==> src/rtl/ising_logic_pkg.sv <==
// Shared types and defaults for the Ising core logic blocks.
package ising_logic_pkg;

    typedef enum logic {
        ARB_FIXED = 1'b0,
        ARB_RR    = 1'b1
    } arb_mode_e;

    localparam int DefaultNumReq         = 2;
    localparam int DefaultMaxOutstanding = 4;

endpackage

==> src/rtl/ising_l1_rd_tag_fifo.sv <==
// In-order tag queue remembering which requester owns each outstanding read.
module ising_l1_rd_tag_fifo #(
    parameter int Width = 1,
    parameter int Depth = 4,
    localparam int PtrWidth   = (Depth > 1) ? $clog2(Depth) : 1,
    localparam int CountWidth = $clog2(Depth + 1)
) (
    input  logic                  clk,
    input  logic                  rst_n,
    input  logic                  push,
    input  logic [Width-1:0]      push_data,
    input  logic                  pop,
    output logic [Width-1:0]      head,
    output logic                  full,
    output logic                  empty,
    output logic [CountWidth-1:0] count
);

    logic [Width-1:0]      mem [Depth];
    logic [PtrWidth-1:0]   wr_ptr;
    logic [PtrWidth-1:0]   rd_ptr;
    logic [CountWidth-1:0] count_q;
    logic                  push_ok;
    logic                  pop_ok;

    function automatic logic [PtrWidth-1:0] next_ptr(input logic [PtrWidth-1:0] p);
        return (p == PtrWidth'(Depth - 1)) ? '0 : p + 1'b1;
    endfunction

    assign full    = (count_q == CountWidth'(Depth));
    assign empty   = (count_q == '0);
    assign count   = count_q;
    assign head    = mem[rd_ptr];
    assign push_ok = push && !full;
    assign pop_ok  = pop && !empty;

    always_ff @(posedge clk or negedge rst_n) begin
        if (!rst_n) begin
            wr_ptr  <= '0;
            rd_ptr  <= '0;
            count_q <= '0;
        end else begin
            if (push_ok) begin
                wr_ptr <= next_ptr(wr_ptr);
            end
            if (pop_ok) begin
                rd_ptr <= next_ptr(rd_ptr);
            end
            case ({push_ok, pop_ok})
                2'b10:   count_q <= count_q + 1'b1;
                2'b01:   count_q <= count_q - 1'b1;
                default: count_q <= count_q;
            endcase
        end
    end

    // Storage needs no reset: only slots behind a valid count are ever read.
    always_ff @(posedge clk) begin
        if (push_ok) begin
            mem[wr_ptr] <= push_data;
        end
    end

endmodule

==> src/rtl/ising_l1_rd_arb.sv <==
// Read arbiter sharing one in-order memory port among several requesters.
module ising_l1_rd_arb
    import ising_logic_pkg::*;
#(
    parameter int NumReq         = DefaultNumReq,
    parameter int AddrWidth      = 16,
    parameter int DataWidth      = 256,
    parameter int MaxOutstanding = DefaultMaxOutstanding
) (
    input  logic                        clk_i,
    input  logic                        rst_ni,
    input  logic                        arb_mode_i,
    input  logic [NumReq-1:0]           req_valid_i,
    input  logic [NumReq*AddrWidth-1:0] req_addr_i,
    output logic [NumReq-1:0]           req_ready_o,
    output logic [NumReq-1:0]           rsp_valid_o,
    output logic [DataWidth-1:0]        rsp_data_o,
    output logic                        mem_q_valid_o,
    output logic [AddrWidth-1:0]        mem_q_addr_o,
    input  logic                        mem_q_ready_i,
    input  logic                        mem_p_valid_i,
    input  logic [DataWidth-1:0]        mem_p_data_i,
    output logic                        busy_o,
    output logic                        err_o
);

    localparam int TagWidth   = $clog2(NumReq);
    localparam int CountWidth = $clog2(MaxOutstanding + 1);

    logic [NumReq-1:0]     eligible;
    logic [TagWidth-1:0]   winner;
    logic [TagWidth-1:0]   cand;
    logic                  any_eligible;
    logic                  accept;
    logic                  pop;
    logic [TagWidth-1:0]   rr_q;
    logic                  err_q;
    logic                  full;
    logic                  empty;
    logic [TagWidth-1:0]   head;
    logic [CountWidth-1:0] count;
    int                    start;
    int                    idx;

    assign eligible = req_valid_i & {NumReq{!full}};

    // Scan from the priority origin (0 in fixed mode, rr_q in round-robin) and take the first eligible.
    always_comb begin
        winner       = '0;
        cand         = '0;
        any_eligible = 1'b0;
        idx          = 0;
        start        = (arb_mode_e'(arb_mode_i) == ARB_RR) ? int'(rr_q) : 0;
        for (int i = 0; i < NumReq; i++) begin
            idx = start + i;
            if (idx >= NumReq) begin
                idx = idx - NumReq;
            end
            cand = TagWidth'(idx);
            if (!any_eligible && eligible[cand]) begin
                winner       = cand;
                any_eligible = 1'b1;
            end
        end
    end

    assign mem_q_valid_o = any_eligible;
    assign mem_q_addr_o  = req_addr_i[int'(winner)*AddrWidth +: AddrWidth];
    assign accept        = any_eligible && mem_q_ready_i;

    always_comb begin
        req_ready_o = '0;
        if (any_eligible) begin
            req_ready_o[winner] = mem_q_ready_i;
        end
    end

    assign pop        = mem_p_valid_i && !empty;
    assign rsp_data_o = mem_p_data_i;

    always_comb begin
        rsp_valid_o = '0;
        if (pop) begin
            rsp_valid_o[head] = 1'b1;
        end
    end

    // The pointer only moves on an accepted round-robin grant, so stalls and fixed mode leave it alone.
    always_ff @(posedge clk_i or negedge rst_ni) begin
        if (!rst_ni) begin
            rr_q  <= '0;
            err_q <= 1'b0;
        end else begin
            if (accept && (arb_mode_e'(arb_mode_i) == ARB_RR)) begin
                rr_q <= (winner == TagWidth'(NumReq - 1)) ? '0 : winner + 1'b1;
            end
            if (mem_p_valid_i && empty) begin
                err_q <= 1'b1;
            end
        end
    end

    assign err_o  = err_q;
    assign busy_o = (count != '0);

    ising_l1_rd_tag_fifo #(
        .Width (TagWidth),
        .Depth (MaxOutstanding)
    ) u_tag_fifo (
        .clk       (clk_i),
        .rst_n     (rst_ni),
        .push      (accept),
        .push_data (winner),
        .pop       (pop),
        .head      (head),
        .full      (full),
        .empty     (empty),
        .count     (count)
    );

endmodule

==> config.mk <==
export PLATFORM = asap7
export DESIGN_NAME = ising_l1_rd_arb
export DESIGN_NICKNAME = d
export VERILOG_FILES = /design/src/rtl/ising_logic_pkg.sv /design/src/rtl/ising_l1_rd_tag_fifo.sv /design/src/rtl/ising_l1_rd_arb.sv
export SDC_FILE = /design/constraint.sdc
export NUM_CORES = 1
export LEC_CHECK = 0
export BUFFER_PORTS_ARGS = -buffer_cell BUFx2_ASAP7_75t_R
export CORE_AREA = 2 2 17.7 17.9
export CORNER = TC
export DETAILED_ROUTE_END_ITERATION = 6
export DIE_AREA = 0 0 19.7 19.9
export PLACE_DENSITY = 0.6
export SLEW_MARGIN = 25
export SYNTH_ARGS = -nofsm -noshare
export SYNTH_HDL_FRONTEND = slang
export SYNTH_SLANG_ARGS = --single-unit
==> constraint.sdc <==
# times in ps, capacitances in fF
create_clock -name clk_i -period 255 [get_ports clk_i]
set_input_delay 12.75 -clock clk_i [delete_from_list [all_inputs] [get_ports clk_i]]
set_output_delay 12.75 -clock clk_i [all_outputs]
set_load 5 [all_outputs]
==> results.toml, run 1 <==
[run_status]
status = "complete, but fails checks"
failed_checks = "setup timing"

[grt]
track_usage_pct = 3.63
grt_pass1_vias = 2075
grt_first_pass_wirelength_mm = 1.60
grt_max_degree = 20
grt_overflow_total = 0

[power]
power.density_mw_per_mm2 = 18700
peakVddDrop_mv = 3.25
leakage_uw = 0.0220

[floorplanning]
io_pins = 574
die_width_um = 19.7
core_area_um2 = 244
initial_core_util_pct = 13.9
dieArea_um2 = 392
num_rows = 58
die_y_um = 19.9

[worst_setup_path]
crit_path_max_incr_delay_ps = 59
critPathCaptureType = "primary output"
worstSetupStartpointType = "flip-flop"
r2r_slack_ps = 19
crit_family = "buffers and inverters"
crit_type = "flip-flop to primary output"
cp_data_arrival_time_ps = 263
critPathMaxFanout = 9
path_buf_inv = 3
crit_path_cell_trace = "INVx1 > AO21x2 > BUFx6f > AND4x2 > AO21x1 > BUFx3"
crit_required_ps = 242
slowest_stage = "DFFASRHQNx1"

[routing]
drt-vias-per-instance = 6.67
wirelength_mm = 1.29
via_count = 2215
detail-route-antenna-nets = 0
drt_iter0_markers = 23
wl_per_cell_um = 3.89
drt-pass1-iter-count = 4
drcViolationCount = 0

[cts]
clockBufferDepth = 2
htree_levels = 1
path_clk_slew_ps = 18
root_buffer = "BUFx4"
clock-sinks = 13
cts_tree = "built"
clock_latency_ps = 49
cts_buffers = 3

[placement]
hpwl_mm = 1.03
place_congestion = 0.543
placed_area_um2 = 23.4
port_buffers = 61

[sta]
slew_headroom_pct = 81.5
holdWs_ps = 7.45
setup_viol = 20
fin_crit_sh_pct = 108
hold_viol = 0
rsz0062_at_grt = "yes"
min_period_ps = 276
slew_violations = 0
setup_ws_ps = -20.5
final.setup_skew_ps = 1.54
fmax_mhz = 3630
tightest_slew_ps = 59.3

[finish]
nets = 512
syn_to_final_growth_pct = -20.6
final_cell_area_um2 = 27.0
layout-drive-gt1-share_pct = 65.7
diodes = 0
postLayoutCoreUtil_pct = 11.0

[logic_synthesis]
ys_warn_count = 1
synth-seq-cells = 13
synth_comb_area_leader = "buffers and inverters"
synthTopCellsByArea = "BUFx2, DFFASRHQNx1, AO21x1"
avgSynthCellArea_um2 = 0.0899
synth_fa_ha_area_share_pct = 0
syn_area_um2 = 34.0
seq_area_frac_synth_pct = 13.5
yosysTopAreaCellShare_pct = 55.1
ys_types = 28
synth-main-ff-cell = "DFFASRHQNx1"
synth_top_cells_by_count = "BUFx2, AO21x1, INVx1"
yosysMostFrequentCell = "BUFx2"
syn_inst = 378
synth_top_area_cell = "BUFx2"
synthXorXnorAreaFrac_pct = 2.36
async_flop_share_pct = 69.2
yosys.area_share.simple_pct = 13.0
synth_compound_area_share_pct = 12.1

[flow_run]
cap_violations = 0

[hold_path]
hp-class = "primary input to async pin"
placed cells by master (no fill, tap or decap), types with 4 or more instances in the layout:
master / count
XNOR2x2: 4
BUFx2: 46
OA21x2: 9
BUFx3: 26
AO21x1: 13
AO21x2: 11
NAND2x1: 8
AND4x2: 7
INVx1: 11
DFFHQNx1: 4
BUFx6f: 15
DFFASRHQNx1: 9
AND4x1: 9
NAND2x2: 4
TIEHIx1: 9
AND2x2: 7
worst reg2reg max path, stage by stage, from the launching register on:
cell,delay [ps]
DFFASRHQNx1,65
AND2x4,33
BUFx6f,21
NAND2x2,13
BUFx3,20
BUFx3,17
AND3x1,26
XNOR2x2,24
registers in the layout, summed over array words and instances (netlist names):
register	flops
u_tag_fifo.wr_ptr	2
err_o	1
u_tag_fifo.count	3
u_tag_fifo.mem	4
rr_q	1
u_tag_fifo.rd_ptr	2
kinds of logic after synthesis:
logic type | count (synthesis)
other | 1
AO/OA/AOI/OAI | 41
flip-flops | 13
AND/OR/NAND/NOR | 43
XOR/XNOR | 5
buffers and inverters | 275
worst paths after layout:
| kind | start | to | cells past startpoint |
|---|---|---|---|
| worst max-delay path | rr_q$_DFFE_PN0P_ | mem_q_addr_o[15] | 6 |
| worst min-delay path | rst_ni | err_o$_DFFE_PN0P_ | 4 |
| worst max register to register | u_tag_fifo.count[1]$_DFFE_PN0P_ | u_tag_fifo.rd_ptr[1]$_DFFE_PN0P_ | 7 |
| worst min register to register | err_o$_DFFE_PN0P_ | err_o$_DFFE_PN0P_ | 1 |
| max in group asynchronous | rst_ni | rr_q$_DFFE_PN0P_ | 4 |
| min in group clk_i | arb_mode_i | rr_q$_DFFE_PN0P_ | 4 |
metal layers:
layer	wire length [um]	GRT usage [%]	up-vias
M7	26	0.685	-
M6	123	3.77	16
M5	302	4.18	198
M4	284	4.12	380
M3	322	4.17	196
M2	230	3.78	817
M1	-	-	608
timing repair:
| action | CTS | global route |
|---|---|---|
| pin swaps | 8 | 4 |
| setup endpoints to repair | 22 | 21 |
| gates cloned | 4 | 0 |
| gates resized for setup | 49 | 1 |
| setup buffers | 11 | 1 |
| endpoints found under the hold margin | 11 | 0 |
| hold buffers | 5 | 0 |
layout make-up:
cell class / count / area (um2)
sequential: 13 / 4.58
tie: 9 / 0.394
fill: 950 / 217
inverter: 12 / 0.583
clock buffer: 4 / 0.379
multi-input combinational: 91 / 9.83
timing repair buffer: 87 / 7.86
tap: 116 / 3.38
power by group:
group	leakage, uW	internal (uW)	total [uW]	switching [uW]
Combinational	0.0190	182	335	153
Clock	0.000426	25.0	44.9	19.9
Sequential	0.00254	101	125	24.2
Total	0.0220	308	505	197
per-stage QoR:
step	cells	power (uW)	setup TNS [ps]	worst slack (ps)
after CTS	331	507	-346	-21.4
after floorplan	386	507	0	24.5
after detailed placement	307	393	0	5.18
after global routing	332	529	-497	-29.0
final	332	505	-301	-20.5
after global placement	307	392	0	7.50
No activity file was read; power rests on OpenSTA's default activity.
==> run 2: changes to the inputs <==
--- a/config.mk
+++ b/config.mk
@@ -11,6 +11,7 @@
 export DETAILED_ROUTE_END_ITERATION = 6
 export DIE_AREA = 0 0 19.7 19.9
 export PLACE_DENSITY = 0.6
+export RECOVER_POWER = 100
 export SLEW_MARGIN = 25
 export SYNTH_ARGS = -nofsm -noshare
 export SYNTH_HDL_FRONTEND = slang
==> run 2 against run 1 <==
Highest routed layer unchanged; the run still ends with setup timing unresolved; utilization about the same; setup slack about the same; routed wire length unchanged; die area unchanged; global-route usage unchanged.
==> results.toml, run 2 (synthesis results as in run 1) <==
[placement]
placed_area_um2 = 23.4
dp.cells = 307
place_congestion = 0.543
port_buffers = 61
hpwl_mm = 1.03
place_ws_ps = 5.18

[routing]
wl_m3_um = 322
wl_m4_um = 284
via_count = 2213
drcViolationCount = 0
wirelength_mm = 1.29
drt_iter0_markers = 23
drt-vias-per-instance = 6.67
detail-route-antenna-nets = 0
wl_per_cell_um = 3.89
m2Wirelength_um = 230
drt-pass1-iter-count = 4

[worst_setup_path]
r2r_cells = 7
worstSetupStartpointType = "flip-flop"
crit_required_ps = 242
r2r_slack_ps = 6
slowest_stage = "DFFASRHQNx1"
crit_path_cell_trace = "INVx1 > AO21x2 > BUFx6f > AND4x2 > AO21x1 > BUFx3"
crit_type = "flip-flop to primary output"
cp_data_arrival_time_ps = 263
critPathCaptureType = "primary output"
reg2reg_from = "u_tag_fifo.count[0]$_DFFE_PN0P_"
critPathMaxFanout = 9
crit_path_max_incr_delay_ps = 59
r2r-end = "rr_q$_DFFE_PN0P_"

[finish]
nets = 512
layout-drive-gt1-share_pct = 65.7
final_cell_area_um2 = 26.9
final_cell_mix = "BUFx2, BUFx3, BUFx6f, AO21x1"
diodes = 0
final_common_cell = "BUFx2"
multi_input_area_um2 = 9.77
register_area_um2 = 4.58
stdcell_count = 332
n_fill_cell = 950
largest_reg_flops = 4
syn_to_final_growth_pct = -20.9
top_register = "u_tag_fifo.mem"

[sta]
setup_ws_ps = -20.5
fin_crit_sh_pct = 108
fmax_mhz = 3630
slew_headroom_pct = 81.5
tightest_slew_ps = 59.3
slew_violations = 0
setup_viol = 20
rsz0062_at_grt = "yes"
final.setup_skew_ps = 1.54
hold_viol = 0
min_period_ps = 276

[power]
swShare_pct = 39.2
p_int_uw = 305
leakage_uw = 0.0218
p_clk_share_pct = 9.0
p_seq_share_pct = 24.9
power_frac_comb_pct = 66.1
peakVddDrop_mv = 3.15
power.density_mw_per_mm2 = 18600
p_sw_uw = 197

[hold_path]
hp-class = "primary input to async pin"

[cts]
cts_buffers = 3
clock_latency_ps = 49
clock-sinks = 13
path_clk_slew_ps = 18
cts_tree = "built"
clockBufferDepth = 2
root_buffer = "BUFx4"
htree_levels = 1

[floorplanning]
die_y_um = 19.9
num_rows = 58
initial_core_util_pct = 13.9
io_pins = 574
die_width_um = 19.7
core_area_um2 = 244
dieArea_um2 = 392

[flow_run]
cap_violations = 0

[grt]
grt_pass1_vias = 2075
grt_overflow_total = 0
grt_max_degree = 20
track_usage_pct = 3.63
grt_first_pass_wirelength_mm = 1.60

[run_status]
status = "complete, but fails checks"
failed_checks = "setup timing"
==> run 2: cell types whose count changed in the layout (fill, tap and decap cells not counted) <==
cell / previous run / this run
AND2x4: 3 / 2
BUFx2: 46 / 49
AND2x2: 7 / 8
BUFx3: 26 / 23
==> run 2: power groups by stage <==
stage / Sequential [uW] / Combinational (uW) / Clock [uW]
2_1_floorplan: 132 / 376 / 0
3_3_place_gp: 127 / 265 / 0
3_5_place_dp: 127 / 266 / 0
4_1_cts: 125 / 334 / 47.3
5_1_grt: 128 / 348 / 49.5
6_report: 125 / 331 / 44.9
==> run 2: stage by stage <==
step	hold WS (ps)	power [uW]	utilization, %	TNS, ps
finish	7.45	501	11.0	-308
global route	7.89	525	11.0	-508
CTS	6.81	507	11.0	-346
detailed placement	16.7	393	9.58	0
global placement	16.4	392	9.58	0
floorplan	-8.41	507	-	0
==> run 2: metal layers <==
layer | share of wire [%] | GRT usage, %
M7 | 2.0 | 0.685
M6 | 9.5 | 3.77
M5 | 23 | 4.18
M4 | 22 | 4.12
M3 | 25 | 4.17
M2 | 18 | 3.78
==> run 2: area by class of cell <==
type                            instances  share of cell area [%]
Multi-Input combinational cell         91                    36.3
Timing Repair Buffer                   87                    29.1
Sequential cell                        13                    17.0
Tap cell                              116                    12.6
Inverter                               12                    2.17
Tie cell                                9                    1.46
Clock buffer                            4                    1.41
==> run 2: worst max-delay path, delay by kind of cell, from the launching register on <==
family,cells,cell delay (ps)
buffers and inverters,3,64
AND/OR/NAND/NOR,1,38
AO/OA/AOI/OAI,2,50
flip-flops,1,59
==> run 2: repair_timing <==
item	CTS	global route
pin swaps	8	4
gates resized for setup	49	1
setup buffers	11	1
cloned	4	0
endpoints found under the hold margin	11	0
hold buffers	5	0
endpoints found under the setup margin	22	21
==> run 2: worst max-delay path by stage <==
stage          depth (start not counted)                             from               end
2_1_floorplan                          4  u_tag_fifo.count[1]$_DFFE_PN0P_    rsp_valid_o[1]
3_3_place_gp                           5  u_tag_fifo.count[2]$_DFFE_PN0P_   mem_q_addr_o[3]
3_5_place_dp                           5  u_tag_fifo.count[2]$_DFFE_PN0P_   mem_q_addr_o[6]
4_1_cts                                6                 rr_q$_DFFE_PN0P_  mem_q_addr_o[15]
5_1_grt                                6                 rr_q$_DFFE_PN0P_  mem_q_addr_o[15]
6_report                               6                 rr_q$_DFFE_PN0P_  mem_q_addr_o[15]
